### src/rtl/uart_frame_loader_if.sv
// rtl/uart_frame_loader_if.sv - received-byte stream in, RAM write port out
interface uart_frame_loader_if #(
   parameter int ADDR_W = 8
);
   logic [7:0]        rx_data;
   logic              rx_valid;
   logic              ram_we;
   logic [ADDR_W-1:0] ram_addr;
   logic [7:0]        ram_wdata;

   modport master (
      output rx_data,
      output rx_valid,
      input  ram_we,
      input  ram_addr,
      input  ram_wdata
   );

   modport slave (
      input  rx_data,
      input  rx_valid,
      output ram_we,
      output ram_addr,
      output ram_wdata
   );
endinterface

### src/rtl/uart_frame_loader.sv
// rtl/uart_frame_loader.sv - parses SYNC/ADDR/LEN/DATA/CSUM frames into RAM writes
module uart_frame_loader #(
   parameter int ADDR_W  = 8,
   parameter int TIMEOUT = 1200000
) (
   input  logic                CLK,
   input  logic                reset_n,
   uart_frame_loader_if.slave  bus,
   output logic                frame_done,
   output logic                frame_err,
   output logic [7:0]          err_count,
   output logic [7:0]          leds
);
   localparam int CNT_W = $clog2(TIMEOUT + 1);
   localparam logic [CNT_W-1:0] TMO_LAST = CNT_W'(TIMEOUT - 1);
   localparam logic [7:0] SYNC = 8'hA5;

   typedef enum logic [2:0] {
      IDLE,
      GET_ADDR,
      GET_LEN,
      GET_DATA,
      GET_CSUM
   } state_t;

   state_t            state_q;
   logic [ADDR_W-1:0] ptr_q;
   logic [7:0]        rem_q;
   logic [7:0]        sum_q;
   logic [CNT_W-1:0]  tmo_q;
   logic              ram_we_q;
   logic [ADDR_W-1:0] ram_addr_q;
   logic [7:0]        ram_wdata_q;
   logic              done_q;
   logic              err_q;
   logic [7:0]        err_cnt_q;
   logic [7:0]        leds_q;

   always_ff @(posedge CLK or negedge reset_n) begin
      if (!reset_n) begin
         state_q     <= IDLE;
         ptr_q       <= '0;
         rem_q       <= '0;
         sum_q       <= '0;
         tmo_q       <= '0;
         ram_we_q    <= 1'b0;
         ram_addr_q  <= '0;
         ram_wdata_q <= '0;
         done_q      <= 1'b0;
         err_q       <= 1'b0;
         err_cnt_q   <= '0;
         leds_q      <= '0;
      end else begin
         ram_we_q <= 1'b0;
         done_q   <= 1'b0;
         err_q    <= 1'b0;

         if (err_q && err_cnt_q != 8'hFF)
            err_cnt_q <= err_cnt_q + 8'd1;

         // An arriving byte always beats an expiring inter-byte timer
         if (state_q == IDLE || bus.rx_valid) begin
            tmo_q <= '0;
         end else if (tmo_q == TMO_LAST) begin
            tmo_q   <= '0;
            err_q   <= 1'b1;
            state_q <= IDLE;
         end else begin
            tmo_q <= tmo_q + CNT_W'(1);
         end

         if (bus.rx_valid) begin
            case (state_q)
               IDLE: begin
                  if (bus.rx_data == SYNC)
                     state_q <= GET_ADDR;
               end
               GET_ADDR: begin
                  ptr_q   <= ADDR_W'(bus.rx_data);
                  sum_q   <= bus.rx_data;
                  state_q <= GET_LEN;
               end
               GET_LEN: begin
                  if (bus.rx_data == 8'h00) begin
                     err_q   <= 1'b1;
                     state_q <= IDLE;
                  end else begin
                     rem_q   <= bus.rx_data;
                     sum_q   <= sum_q + bus.rx_data;
                     state_q <= GET_DATA;
                  end
               end
               GET_DATA: begin
                  ram_we_q    <= 1'b1;
                  ram_addr_q  <= ptr_q;
                  ram_wdata_q <= bus.rx_data;
                  leds_q      <= bus.rx_data;
                  ptr_q       <= ptr_q + ADDR_W'(1);
                  rem_q       <= rem_q - 8'd1;
                  sum_q       <= sum_q + bus.rx_data;
                  if (rem_q == 8'd1)
                     state_q <= GET_CSUM;
               end
               GET_CSUM: begin
                  if (bus.rx_data == sum_q)
                     done_q <= 1'b1;
                  else
                     err_q <= 1'b1;
                  state_q <= IDLE;
               end
               default: state_q <= IDLE;
            endcase
         end
      end
   end

   assign bus.ram_we    = ram_we_q;
   assign bus.ram_addr  = ram_addr_q;
   assign bus.ram_wdata = ram_wdata_q;
   assign frame_done    = done_q;
   assign frame_err     = err_q;
   assign err_count     = err_cnt_q;
   assign leds          = leds_q;
endmodule

### src/flat_wrapper.sv
// flat-port wrapper written by rule: the top's interface ports become plain ports
module uart_frame_loader_flat 
#(
   parameter int ADDR_W  = 8,
   parameter int TIMEOUT = 1200000
)
  (CLK, reset_n, frame_done, frame_err, err_count, leds, bus_rx_data, bus_rx_valid, bus_ram_we, bus_ram_addr, bus_ram_wdata);
  uart_frame_loader_if #(.ADDR_W(ADDR_W)) bus_i ();
  input  logic CLK;
  input  logic reset_n;
  output logic frame_done;
  output logic frame_err;
  output logic [7:0] err_count;
  output logic [7:0] leds;
  input wire logic [$bits(bus_i.rx_data)-1:0] bus_rx_data;
  input wire logic [$bits(bus_i.rx_valid)-1:0] bus_rx_valid;
  output wire logic [$bits(bus_i.ram_we)-1:0] bus_ram_we;
  output wire logic [$bits(bus_i.ram_addr)-1:0] bus_ram_addr;
  output wire logic [$bits(bus_i.ram_wdata)-1:0] bus_ram_wdata;
  assign bus_i.rx_data = bus_rx_data;
  assign bus_i.rx_valid = bus_rx_valid;
  assign bus_ram_we = bus_i.ram_we;
  assign bus_ram_addr = bus_i.ram_addr;
  assign bus_ram_wdata = bus_i.ram_wdata;
  uart_frame_loader #(.ADDR_W(ADDR_W), .TIMEOUT(TIMEOUT)) u_core (.CLK(CLK), .reset_n(reset_n), .bus(bus_i), .frame_done(frame_done), .frame_err(frame_err), .err_count(err_count), .leds(leds));
endmodule
### config.mk
export PLATFORM = ihp-sg13g2
export DESIGN_NAME = uart_frame_loader_flat
export DESIGN_NICKNAME = d
export VERILOG_FILES = /design/src/rtl/uart_frame_loader_if.sv /design/src/rtl/uart_frame_loader.sv /design/src/flat_wrapper.sv
export SDC_FILE = /design/constraint.sdc
export NUM_CORES = 1
export LEC_CHECK = 0
export BUFFER_PORTS_ARGS = -buffer_cell sg13g2_buf_2
export CAP_MARGIN = 20
export CORE_MARGIN = 20
export CORE_UTILIZATION = 59
export DETAILED_ROUTE_END_ITERATION = 6
export PLACE_DENSITY = 0.84
export SYNTH_ARGS = -nofsm -noshare
export SYNTH_HDL_FRONTEND = slang
export SYNTH_SLANG_ARGS = --single-unit
### constraint.sdc
create_clock -name CLK -period 1.61 [get_ports CLK]
set_input_delay 0.161 -clock CLK [delete_from_list [all_inputs] [get_ports CLK]]
set_output_delay 0.161 -clock CLK [all_outputs]
set_load 0.02 [all_outputs]
Word level (Yosys, flattened, before mapping):

Cells that the tools add are included.

* multiply operators: 0
* mux-type cells: 25
* add/sub/neg operators: 5
* magnitude comparators: 0
* div/mod/pow operators: 0
* shifts and indexed selects: 0
* reductions and logical operators: 11
* eq/ne operators: 10
* bitwise logic cells: 0

Operators with widths (count)
* $mux W21: 2
* $pmux W8 S2: 2
* $pmux W8 S3: 1
* $add A21 B1 Y21 const B: 1
* $eq A21 B21 Y1 const B: 1
* $add A8 B1 Y8 const B: 2
* $mux W8: 2
* $mux W3: 5
* $pmux W3 S4: 1
* $mux W1: 10
* $add A8 B8 Y8: 1
* $eq A8 B1 Y1 const B: 1
* $eq A8 B8 Y1: 1
* $eq A8 B8 Y1 const B: 1
* $logic_not A8 Y1: 1
* $ne A8 B8 Y1 const B: 1
* $sub A8 B1 Y8 const B: 1
* $eq A3 B2 Y1 const B: 2
* $reduce_and A3 Y1: 2
* $reduce_and A2 Y1: 2
* $reduce_bool A2 Y1: 2
* $eq A3 B1 Y1 const B: 1
* $eq A3 B3 Y1 const B: 1
* $logic_not A3 Y1: 1
* 6 further kinds: 6

* flip-flop bits (word level): 75
* ROM bits: 0
* memory bits (writable): 0
* bits in latches: 0
* bits of input ports: 11
* word-level logic and storage cells: 62
* output and inout bits: 35
* memories kept: 0

Depth between registers and ports, before layout:

Gate-level depths: netlist of the first run.

* depth after elaboration: 6
* mapped depth: 8
* depth with buffers taken out: 6

Worst setup path before layout of the first run:

OpenSTA, ideal clock, no wires.

* path kind: register to register
* from: register u_core.tmo_q[1]
* to: register u_core.tmo_q[19]
* path slack: 304 ps
* clock period less this slack: 1306 ps
* stages on the path, launching flop included: 8
* arrival time: 1186 ps
* cell sequence: dfrbpq_1 > and4_1 > buf_8 > nand4_1 > nor4_2 > nand4_1 > xor2_1 > nor2_2

* word-level cells in the longest chain between the ends: 3
* elaborated cells on any way between the ends: 4
* classes of those cells: 1 x add/sub; 1 x eq/ne; 2 x mux

Ends and longest elaborated chain
* from (decl): line uart_frame_loader.sv:30 `logic [CNT_W-1:0] tmo_q;`
* from (signal assigned): line uart_frame_loader.sv:69 `tmo_q <= tmo_q + CNT_W'(1);`
* $add A21 B1 Y21 or $eq A21 B21 Y1 (tied branches): line uart_frame_loader.sv:69, uart_frame_loader.sv:64
* $mux W21 (*): line uart_frame_loader.sv:64 `end else if (tmo_q == TMO_LAST) begin`
* $mux W21 (*): line uart_frame_loader.sv:62 `if (state_q == IDLE || bus.rx_valid) begin`

Every way passes the cells marked *; elsewhere a longest branch is shown, timed or not.
A chain may end at the register's enable or synchronous reset.

Worst setup path in the final report of the first run:

* from: register u_core.state_q[0]
* to: register u_core.sum_q[6]

* word-level cells in the longest chain between the ends: 3
* elaborated cells on any way between the ends: 7
* classes of those cells: 4 x eq/ne; 1 x mux; 2 x reduce/logical

Ends and longest elaborated chain
* from (decl): line uart_frame_loader.sv:26 `state_t state_q;`
* from (signal assigned): line uart_frame_loader.sv:41 `state_q <= IDLE;`
* from (signal assigned): line uart_frame_loader.sv:67 `state_q <= IDLE;`
* from (signal assigned): line uart_frame_loader.sv:76 `state_q <= GET_ADDR;`
* $eq A3 B2 Y1 or $eq A3 B1 Y1 (tied branches): line uart_frame_loader.sv:73 `case (state_q)`
* $ne A2 B2 Y1 (no line) or $reduce_bool A3 Y1 (tied branches)
* $reduce_and A3 Y1 (no line)
* to (signal assigned): line uart_frame_loader.sv:80 `sum_q <= bus.rx_data;`
* to (signal assigned): line uart_frame_loader.sv:89 `sum_q <= sum_q + bus.rx_data;`
* to (signal assigned): line uart_frame_loader.sv:100 `sum_q <= sum_q + bus.rx_data;`
* to (decl): line uart_frame_loader.sv:29 `logic [7:0] sum_q;`

Parallel ways exist; a longest one is shown, timed or not.

==> results, run 1 <==
- The clock net sink count is 75.
- The data required time of the critical path is 1820 ps.
- The maximum fanout count along the critical path is 8.
- The routed wire length per instance is 25.14 microns.
- The fraction of final layout cells sized beyond drive strength 1 is about an eighth.
- The area after detailed placement is around 8000 sq um.
- The filler cell count is 599.
- Power spread over the standard cell area amounts to 478.3 nW/um^2.
- The synthesis warning total is 1.
- The number of port buffers is 45.
- The endpoint identified for the worst register-to-register timing path is u_core.sum_q[6].
- Across the routed clock network, the largest skew measured is about 3.7 ps.
- The post-route cell area is approximately 8500 sq um.
- For the worst-skew pair, the clock arrives at the later sink with an insertion delay of approximately 330 ps.
- The leading area contributor after synthesis is dfrbpq_1.
- The global placer's final weighted congestion is between 0.5 and 0.6.
- The category of cells accounting for the largest share of critical-path delay is simple AND/OR/NAND/NOR gates.
- The CTS tree is done.
- The remaining routing DRC violations is 0.
- The library cell used most frequently in the layout, excluding fill and tap cells, is dfrbpq_1.
- The maximum number of pins on one net before global-route repair is 17.
- The detailed-route wire length is ~14000 microns.
- The site row count is 29.
- The highest attainable clock frequency is 732.9 MHz.
- The first TritonRoute pass finished after 5 iterations.
- The summed negative setup slack over all endpoints is 0 ps.
- For this run, the leading register cell type out of synthesis is dfrbpq_1.
- The master of the slowest instance on the critical path is or4_1.
- The worst relative slew slack is between 80 and 90%.
- The number of max-fanout violations in the final report was 1.
- The signal on the critical path passes through or4_1 > nor3_2 > a21oi_2 > buf_4 > buf_1 > nor2_1 > a21oi_1 > a22oi_1.
- The time the final worst path needs with I/O delays and setup is around 1400 ps.
- Gates resized during post-CTS repair numbered 0.
- The category of the worst setup path capture point is a register.
- The fraction of post-synthesis cell area in the top cell type by area is roughly 47%.
- The core box area is ~13000 sq um.
- The reg-to-reg critical path startpoint is u_core.state_q[0].
- The number of cells on the worst reg-to-reg path is 8.
- The number of placed I/O pins is 46.
- After clock tree synthesis, the clock-pin slew on the worst setup and hold paths is roughly 40 ps.
- The number of nets in the synthesized netlist is approximately 500.
- Once the floorplan was initialized, standard cells occupied between 60% and 70% of the core.
- The total chip power is between 4000 and 5000 uW.
- In the routed layout, each cell is associated on average with a via count of between 6 and 7.
- The critical path in this run is classified as reg2reg.
- The total count of max-transition violations in the final report is 0.
- The setup check on the worst reg-to-reg path leaves a slack of 250 ps.
- The analysis attributes to cell leakage a power of about 0.3 uW.
- The final count of negative-setup-slack endpoints is 0.
- 0 antenna diodes ended up in the layout.
- The number of violations reported at the end of detailed-routing iteration 0 is around 320.
- The mapped netlist covers approximately 7700 sq um.
- The via count of the first global-routing pass was ~3600.
- The buffer cell driving the clock tree root is buf_4.
- The final period utilization is roughly 85%.
- The count of mapped cells out of synthesis is 487.
- The flow ran to the end, but the final reports show violations.
- The die covers about 24000 sq um.
- The routed layout has between 3000 and 4000 vias.
- The detail route stage leaves a number of antenna-violating nets equal to 0.
- The tightest min-delay check is of the in2async type.
- The checks that failed: fanout limit.
- The sequential share of the synthesized area is between 40% and 50%.
- In the global route stage, overall resource usage came out at approximately 8.1%.
- The H-tree was split into 4 levels.
- The data arrival time of the critical path is around 1600 ps.
- IR analysis of the VDD net gives a maximum drop of between 0.005 and 0.006 V.
- Leaving out fill and tap cells, the most frequent cells in the layout are dfrbpq_1, nor2_1, buf_2, o21ai_1, buf_1.
- In this design, the stage delay of the slowest critical-path cell is ~220 ps.
- The hold violation count in the final report is 0.
- The area growth from synthesis to layout is 10.15%.
- The number of storage elements in the synthesis netlist is 75.
- The initial antenna violation count is 0.
- The tool flagged a number of max-cap violations equal to 0.
- The net count of the finished layout is 563.
- The number of buffers and inverters on the critical path is 2.
- The die is ~150 microns tall.
- The global-route wire length before repair is around 22000 microns.
- Setup repair after global routing left no endpoint under its margin.
- The timing startpoint of the critical path is u_core.state_q[0].
- The number of CTS-inserted buffers is 17.
- After synthesis, the netlist uses 32 different library cells.
- The synthesized area per cell is approximately 16 sq um.
- The buffer depth of the longest clock path is 2.
- After global routing the overflow that remains totals 0.
- The post-layout utilization of the core is between 60% and 70%.
- The count of cell instances traversed by the critical path is 8.
- For the pin with the worst max-slew slack, the measured transition is a little over 300 ps.
- The HPWL after detailed placement is ~11000 microns.
- The die extent in x is between 150 and 200 microns.
- The critical path launch point type is a register.
- In the post-synthesis netlist, the biggest area contributors are dfrbpq_1, o21ai_1, nor2_1, mux2_1, nand2_1.
- Across the placement rows, the number of tap cells is 0.
[stage by stage]
step	hold WS (ps)	cells	setup WS (ps)
after global routing	23.17	555	119.3
final	45.47	555	245.6
after CTS	30.60	553	136.1
after floorplan	258.0	487	304.0
after global placement	278.4	531	237.2
after detailed placement	284.9	531	158.3
[synthesized netlist by cell type (2+ instances only)]
| master | n |
|---|---|
| dfrbpq_1 | 75 |
| nor2_1 | 53 |
| o21ai_1 | 43 |
| nand2_1 | 40 |
| a21oi_1 | 30 |
| buf_1 | 28 |
| nand3_1 | 28 |
| inv_1 | 21 |
| mux2_1 | 20 |
| xor2_1 | 17 |
| buf_2 | 13 |
| xnor2_1 | 13 |
| a21o_1 | 11 |
| a22oi_1 | 11 |
| and2_1 | 11 |
| nor3_1 | 11 |
| a221oi_1 | 9 |
| nand4_1 | 8 |
| or2_1 | 8 |
| nand2b_1 | 6 |
| and3_1 | 5 |
| and4_1 | 5 |
| nor4_1 | 4 |
| buf_4 | 3 |
| or4_1 | 3 |
| a21oi_2 | 2 |
| nor2b_1 | 2 |
| nor4_2 | 2 |
| or3_1 | 2 |
[registers in the layout, summed over array words and instances, names as in the netlist]
name                 flops
u_core.tmo_q            21
u_core.bus.ram_addr      8
u_core.err_count         8
u_core.leds              8
u_core.ptr_q             8
u_core.rem_q             8
u_core.sum_q             8
u_core.state_q           3
u_core.bus.ram_we        1
u_core.frame_done        1
u_core.frame_err         1
[power by group]
group          internal, uW  switching, uW
sequential             2570           35.7
clock                   757            490
combinational          83.1            143
[kinds of logic (layout without fill, tap and decap cells)]
family                 count (synthesis)  in the layout  synth area share (%)
buffers and inverters                 66            134                 6.497
AND/OR/NAND/NOR                      190            190                 21.72
AO/OA/AOI/OAI                        106            106                 13.97
flip-flops                            75             75                 47.49
multiplexers                          20             20                 4.691
XOR/XNOR                              30             30                 5.629
[what timing repair did]
item / in CTS / in global routing
setup endpoints to repair: 0 / 8
hold buffers: 0 / 0
setup buffers: 0 / 2
[cell type report]
class | count | area, sq um | share of cell area [%]
sequential | 75 | 3674 | 43.11
inverter | 21 | 114.3 | 1.341
multi-input combinational | 346 | 3560 | 41.77
clock inverter | 5 | 27.22 | 0.3194
clock buffer | 17 | 391.9 | 4.599
timing repair buffer | 91 | 754.8 | 8.857
[worst reg2reg max path, stage delays in order (launching register included)]
cell and delay (ps):
dfrbpq_1 200, or4_1 220, nor3_2 160, a21oi_2 190, buf_4 140, buf_1 90, nor2_1 80, a21oi_1 60
a22oi_1 80
[worst max path at each step]
stage                            end  slack, ps
floorplan           u_core.tmo_q[19]        300
global route         u_core.tmo_q[8]        120
finish               u_core.sum_q[6]        250
detailed placement   u_core.sum_q[6]        160
global placement    u_core.tmo_q[19]        240
CTS                 u_core.tmo_q[20]        140
[per-layer routing]
layer / vias to the layer above / global-route usage (%) / part of all wire, % / wire (microns)
Metal5: - / 0 / 0 / 0
Metal1: 1863 / - / - / -
Metal3: 110 / 13.02 / 46 / 6426
Metal2: 1686 / 20.19 / 51 / 7074
Metal4: 0 / 0.1350 / 3.2 / 449
Power figures use the tool's default switching activity.
==> run 2, diff against run 1 <==
==> constraint.sdc (replaced) <==
create_clock -name CLK -period 1.38 [get_ports CLK]
set_input_delay 0.138 -clock CLK [delete_from_list [all_inputs] [get_ports CLK]]
set_output_delay 0.138 -clock CLK [all_outputs]
set_load 0.02 [all_outputs]
==> run 2 against run 1 <==
- the flow still finishes with violations (fanout limit)
- critical endpoint is now u_core.rem_q[1]
- worst setup slack got worse by 150 ps
- sequential power increased by 17%
- die area unchanged
- critical path type unchanged
- largest cell class unchanged
- clock skew increased by 3.4 ps
==> results, run 2 (synthesis results as in run 1) <==
- The clock slew at the register clock pins of the worst setup and hold paths came to 30 ps (about the same).
- The global routing usage on Metal2 is 21.23% (+1.0 points).
- Leaving out fill and tap cells, the most frequent cell in the layout is dfrbpq_1.
- In this run the most used layer during global routing was Metal2.
- The Metal4 demand-to-capacity share in global routing is 0.09643% (-0.039 points).
- The number of violations reported at the end of detailed-routing iteration 0 is 237 (-25%).
- The worst setup path is captured at a register.
- The global placer's final weighted congestion is 0.5289 (-0.41%).
- The total count of max-transition violations in the final report came to 0 (unchanged).
- The via total after detailed routing is 3694 (+0.96%).
- The final count of negative-setup-slack endpoints came to 0 (unchanged).
- The via count of the first global-routing pass is 3658 (+2.6%).
- The internal power contribution was 3978 uW (+17%).
- The total net switching power is 787.5 uW (+18%).
- The final-layout worst hold slack is 23.98 ps (-21.49 ps).
- The number of placed I/O pins is 46 (unchanged).
- The H-tree depth is 4 (unchanged).
- u_core.tmo_q holds more flip-flops than any other register.
- The worst clock skew is 7.119 ps (+3.405 ps).
- The initial cell density of the core is 61.78% (unchanged).
- The post-layout net count was 573 (+1.8%).
- The maximum fanout count along the critical path is 8 (unchanged).
- The site row count is 29 (unchanged).
- The number of setup buffers added after CTS came to 0 (unchanged).
- The measured slew at the worst slew-check pin came to 266.6 ps (-36.94 ps).
- The worst relative slew slack is 89.37% (+1.5 points).
- The number of cells on the worst reg-to-reg path is 7 (-1).
- The core box area is 12520 sq um (unchanged).
- The CTS tree is done.
- The data arrival time of the critical path is 1480 ps (-90 ps).
- The post-route cell area is 8618 sq um (+1.1%).
- The height of the chip is 154.5 microns (unchanged).
- The count of maximum capacitance violations is 0 (unchanged).
- The run finished, with violations left.
- The time the final worst path needs with I/O delays and setup is 1287 ps (-77.79 ps).
- The number of CTS-inserted buffers is 17 (unchanged).
- The final reports fail on fanout limit.
- The maximum number of pins on one net before global-route repair is 17 (unchanged).
- The wire length the detailed router placed on Metal2 is 7416 microns (+4.8%).
- The number of port buffers was 45 (unchanged).
- The setup slack of the critical path after layout was 93.41 ps (-152.2 ps).
- The total power per unit cell area is 553.0 nW/um^2 (+16%).
- The number of buffers inserted for hold repair after clock tree synthesis is 0 (unchanged).
- The number of flip-flops under the largest register name is 21 (unchanged).
- The global-route wire length before repair is 23140 microns (+3.3%).
- The die extent in x is 154.5 microns (unchanged).
- The remaining routing DRC violations is 0 (unchanged).
- Setup repair after global routing left no endpoint under its margin.
- The number of tap instances was 0 (unchanged).
- The area after detailed placement is 8178 sq um (+1.1%).
- The placed instance count came to 541 (+1.9%).
- Counting instances, the worst hold path has a depth of 3.
- The worst setup path is of the reg2reg kind.
- The worst hold-check path type is in2reg.
- The remaining global-route overflow is 0 (unchanged).
- The critical path launch point type is a register.
- The Metal3 wire length was 6632 microns (+3.2%).
- The remaining antenna violation count after routing was 0 (unchanged).
- The tree is rooted in a buf_4.
- The Metal4 wire length is 502 microns (+12%).
- The number of detailed-route iterations in the first pass is 4 (-1).
- The hold violation count in the final report is 0 (unchanged).
- The number of cells upsized or downsized after cts is 0 (unchanged).
- The final period utilization came to 93.23% (+8.5 points).
- The portion of total power attributed to sequential cells is 63.7% (about the same).
- The Metal3 track demand over resource is 13.10% (+0.073 points).
- The mean number of vias per cell came to 6.538 (-0.83%).
- The portion of total power attributed to the clock network came to 30.7% (about the same).
- The detailed-route wire length is 14590 microns (+4.6%).
- The highest attainable clock frequency is 777.3 MHz (+6.0%).
- The static leakage is 0.2946 uW (-1.2%).
- The insertion delay to the later sink of the worst-skew pair came to 330 ps (about the same).
- The relative area change from synthesis to final layout is 11.40%.
- The number of max-fanout violations in the final report is 1 (unchanged).
- The global-route usage over all layers is 8.361% (+0.24 points).
- The non-filler instance count after layout was 565 (+1.8%).
- The buffer depth of the longest clock path is 2 (unchanged).
- The maximum resistive drop on vdd came to 0.01274 V (+120%).
- The summed negative setup slack over all endpoints is 0 ps (unchanged).
- The sum of net half-perimeters after detailed placement is 11070 microns (+4.3%).
- The data required time of the critical path is 1580 ps (-240 ps).
- The clock net sink count is 75 (unchanged).
- The combinational group share of total power came to 5.6% (about the same).
- The fraction of final layout cells sized beyond drive strength 1 is 13.98% (+1.0 points).
- The top cell types in the final layout, fill and taps aside, are dfrbpq_1, nor2_1, buf_2, buf_1, o21ai_1.
- The fraction of power spent switching nets came to 16.52% (+0.11 points).
- The initial antenna violation count is 0 (unchanged).
- The post-placement setup slack is 56.94 ps (-101.4 ps).
- The antenna cell count came to 0 (unchanged).
- The routed wire length per instance is 25.82 microns (+2.7%).
- The die outline area was 23870 sq um (unchanged).
-- run 2: layout make-up --
| cell class | instances | area [sq um] |
|---|---|---|
| clock buffers | 17 | 391.9 |
| clock inverters | 5 | 27.22 |
| fillers | 584 | 3905 |
| inverters | 21 | 114.3 |
| multi-input cells | 346 | 3560 |
| flip-flops and latches | 75 | 3674 |
| repair buffers | 101 | 851.0 |
-- run 2: worst paths after layout --
| check | startpoint | endpoint | slack [ps] |
|---|---|---|---|
| max | u_core.state_q[1] | u_core.rem_q[1] | 90 |
| min | bus_rx_valid | u_core.frame_done | 20 |
| max reg2reg | u_core.state_q[1] | u_core.rem_q[1] | 90 |
| min reg2reg | u_core.rem_q[6] | u_core.rem_q[6] | 300 |
| max in group asynchronous | reset_n | u_core.err_count[7] | 800 |
| min in group asynchronous | reset_n | u_core.sum_q[2] | 30 |
-- run 2: power groups by stage --
stage          sequential, uW  combinational (uW)  clock, uW
5_1_grt                  3040                 292       1570
2_1_floorplan            3060                 168          0
3_3_place_gp             3060                 251          0
4_1_cts                  3040                 265       1480
3_5_place_dp             3070                 263          0
6_report                 3040                 266       1460
-- run 2: critical path: stages, from the launching register on --
cell      delay (ps)
dfrbpq_1         210
nor2b_1          210
nand2_1          110
buf_1            160
buf_1            170
nor3_1           110
a21oi_1           60
o21ai_1          120
-- run 2: metal layers --
metal | vias up | share of wire [%]
Metal1 | 1883 | -
Metal2 | 1701 | 51
Metal5 | - | 0.27
Metal3 | 106 | 45
Metal4 | 4 | 3.4
-- run 2: through the flow --
stage | utilization (%) | total power (uW)
detailed placement | 65.30 | 3328
global placement | 65.24 | 3312
CTS | 68.65 | 4785
floorplan | - | 3223
finish | 68.82 | 4766
global route | 68.82 | 4899
==> run 3, diff against run 2 <==
--- a/config.mk
+++ b/config.mk
@@ -10,6 +10,7 @@
 export CORE_MARGIN = 20
 export CORE_UTILIZATION = 59
 export DETAILED_ROUTE_END_ITERATION = 6
+export HOLD_SLACK_MARGIN = 0.15
 export PLACE_DENSITY = 0.84
 export SYNTH_ARGS = -nofsm -noshare
 export SYNTH_HDL_FRONTEND = slang
==> run 3 against run 2 <==
- the flow still finishes with violations (fanout limit)
- register-to-register slack lost 30 ps
- flip-flop and latch count is the same
- die area is the same
- maximum frequency shrank 3.5%
- total power grew 0.27%
- sequential power is essentially flat
- largest power group unchanged
==> results, run 3 (synthesis results as in run 1) <==
- The static leakage came to 0.2901 uW (-1.5%).
- The highest attainable clock frequency came to 749.9 MHz (-3.5%).
- The remaining routing DRC violations is 0 (unchanged).
- The CTS tree is done.
- The number of cells on the worst reg-to-reg path is 7 (unchanged).
- The global-route wire length before repair is 23320 microns (+0.78%).
- The measured slew at the worst slew-check pin is 286.4 ps (+19.79 ps).
- The H-tree depth came to 4 (unchanged).
- The maximum resistive drop on vdd is 0.01125 V (-12%).
- The fraction of power spent switching nets is 16.53% (about the same).
- The cell sitting at the root of the clock tree is a buf_4.
- The number of placed I/O pins is 46 (unchanged).
- The Metal4 wire length came to 464 microns (-7.6%).
- The remaining antenna violation count after routing is 0 (unchanged).
- The die extent in x was 154.5 microns (unchanged).
- The post-placement setup slack is 56.94 ps (unchanged).
- The initial cell density of the core is 61.78% (unchanged).
- The fraction of final layout cells sized beyond drive strength 1 is 13.96% (-0.021 points).
- The count of maximum capacitance violations is 0 (unchanged).
- The placed instance count is 541 (unchanged).
- The number of max-fanout violations in the final report is 1 (unchanged).
- STA classifies the critical path endpoint as a register.
- The top cell types in the final layout, fill and taps aside, are dfrbpq_1, nor2_1, buf_2, buf_1, o21ai_1.
- The Metal3 wire length came to 6695 microns (+0.95%).
- The worst hold path begins at bus_rx_data[3].
- The worst relative slew slack came to 88.58% (-0.79 points).
- The data required time of the critical path came to 1570 ps (about the same).
- The setup slack of the critical path after layout is 46.51 ps (-46.90 ps).
- The total net switching power is 789.8 uW (+0.29%).
- The mean number of vias per cell was 6.518 (-0.30%).
- The worst register-to-register path begins at u_core.state_q[0].
- The filler cell count is 571 (-2.2%).
- The post-layout net count is 581 (+1.4%).
- The number of port buffers came to 45 (unchanged).
- The maximum fanout count along the critical path is 6 (-2).
- The initial antenna violation count was 0 (unchanged).
- The number of violations reported at the end of detailed-routing iteration 0 is 273 (+15%).
- The register area came to 3674 sq um (unchanged).
- The tightest min-delay check is of the in2reg type.
- The final count of negative-setup-slack endpoints is 0 (unchanged).
- The summed negative setup slack over all endpoints is 0 ps (unchanged).
- The number of flip-flops under the largest register name was 21 (unchanged).
- The final-layout worst hold slack is 194.8 ps (+170.8 ps).
- In this run the critical register-to-register path is captured at u_core.sum_q[1].
- The portion of total power attributed to sequential cells is 63.5% (-0.2 points).
- The global placer's final weighted congestion came to 0.5289 (unchanged).
- The clock net sink count is 75 (unchanged).
- The buffer depth of the longest clock path was 2 (unchanged).
- The multi-input gate area in the final layout is 3563 sq um (+0.10%).
- The most common cell after layout, fill and taps aside is dfrbpq_1.
- The remaining global-route overflow is 0 (unchanged).
- The total count of max-transition violations in the final report was 0 (unchanged).
- The combinational group share of total power came to 5.9% (+0.3 points).
- The core box area is 12520 sq um (unchanged).
- The internal power contribution is 3989 uW (+0.27%).
- The number of tap instances is 0 (unchanged).
- The time the final worst path needs with I/O delays and setup came to 1333 ps (+46.90 ps).
- The maximum number of pins on one net before global-route repair was 17 (unchanged).
- The detailed-route wire length is 14680 microns (+0.61%).
- The depth of the worst hold-timing path is 4 (+1).
- The data arrival time of the critical path is 1520 ps (+40 ps).
- The via total after detailed routing is 3735 (+1.1%).
- The die outline area is 23870 sq um (unchanged).
- The clock slew at the register clock pins of the worst setup and hold paths is 30 ps (about the same).
- The hold violation count in the final report was 0 (unchanged).
- The number of detailed-route iterations in the first pass is 4 (unchanged).
- The reg2reg setup slack is 60 ps (-30 ps).
- The global-route usage over all layers is 8.423% (+0.063 points).
- The height of the chip is 154.5 microns (unchanged).
- The routed wire length per instance is 25.62 microns (-0.79%).
- The antenna cell count is 0 (unchanged).
- The post-route cell area was 8744 sq um (+1.5%).
- The insertion delay to the later sink of the worst-skew pair is 330 ps (about the same).
- The flow ran to the end, but the final reports show violations.
- The critical path class is in2reg.
- The worst setup path is launched from an input pin.
- The register with the most flip-flops in the final layout is u_core.tmo_q.
- In this run the worst setup path begins at bus_rx_data[6].
- The relative area change from synthesis to final layout is 13.02%.
- The worst clock skew is 4.908 ps (-2.210 ps).
- The sum of net half-perimeters after detailed placement was 11070 microns (unchanged).
- The via count of the first global-routing pass is 3680 (+0.60%).
- The final period utilization is 96.63% (+3.4 points).
- The portion of total power attributed to the clock network is 30.6% (about the same).
- The total power per unit cell area came to 546.6 nW/um^2 (-1.2%).
- The area after detailed placement is 8178 sq um (unchanged).
- The checks that failed: fanout limit.
- The number of CTS-inserted buffers is 17 (unchanged).
- The non-filler instance count after layout is 573 (+1.4%).
- The wire length the detailed router placed on Metal2 is 7519 microns (+1.4%).
- The site row count came to 29 (unchanged).
- The worst hold path terminates at u_core.state_q[0].
run 3: per-stage QoR:
| stage | utilization (%) | total power, uW |
|---|---|---|
| floorplan | - | 3223 |
| CTS | 69.43 | 4796 |
| global route | 69.82 | 4913 |
| detailed placement | 65.30 | 3328 |
| global placement | 65.24 | 3312 |
| finish | 69.82 | 4779 |
run 3: final cells by class:
cell class                 count  area share [%]
sequential                    75           42.02
multi-input combinational    346           40.76
timing repair buffer         109           11.12
clock buffer                  17           4.482
inverter                      21           1.307
clock inverter                 5          0.3113
run 3: worst max-delay path, cell delays in order:
cell and delay (ps):
dlygate4sd3_1 360, buf_2 120, or4_1 200, nor3_2 170, a21oi_2 160, buf_1 120
nand3_1 50, o21ai_1 60, a221oi_1 140
run 3: worst max-delay path by stage:
stage	slack [ps]	depth (start not counted)	end
after global placement	120	7	u_core.tmo_q[17]
after floorplan	70	7	u_core.tmo_q[19]
after detailed placement	60	8	u_core.sum_q[2]
after global routing	-2	9	u_core.sum_q[3]
after CTS	30	9	u_core.sum_q[6]
final	50	9	u_core.sum_q[1]
run 3: power groups by stage:
stage / combinational [uW] / clock [uW] / sequential (uW)
6_report: 280 / 1460 / 3040
5_1_grt: 306 / 1570 / 3040
4_1_cts: 275 / 1480 / 3040
3_5_place_dp: 263 / 0 / 3070
3_3_place_gp: 251 / 0 / 3060
2_1_floorplan: 168 / 0 / 3060
run 3: what timing repair did:
item | 4_1_cts | 5_1_grt
setup buffers | 0 | 3
resized for setup | 0 | 1
endpoints found under the hold margin | 8 | 1
hold buffers | 6 | 1
setup endpoints to repair | 0 | 16
run 3: routing by layer:
metal | vias to the layer above | share of wire (%) | GRT usage (%)
Metal5 | - | 0 | 0
Metal4 | 0 | 3.2 | 0.09643
Metal3 | 103 | 46 | 13.07
Metal2 | 1731 | 51 | 21.56
Metal1 | 1901 | - | -
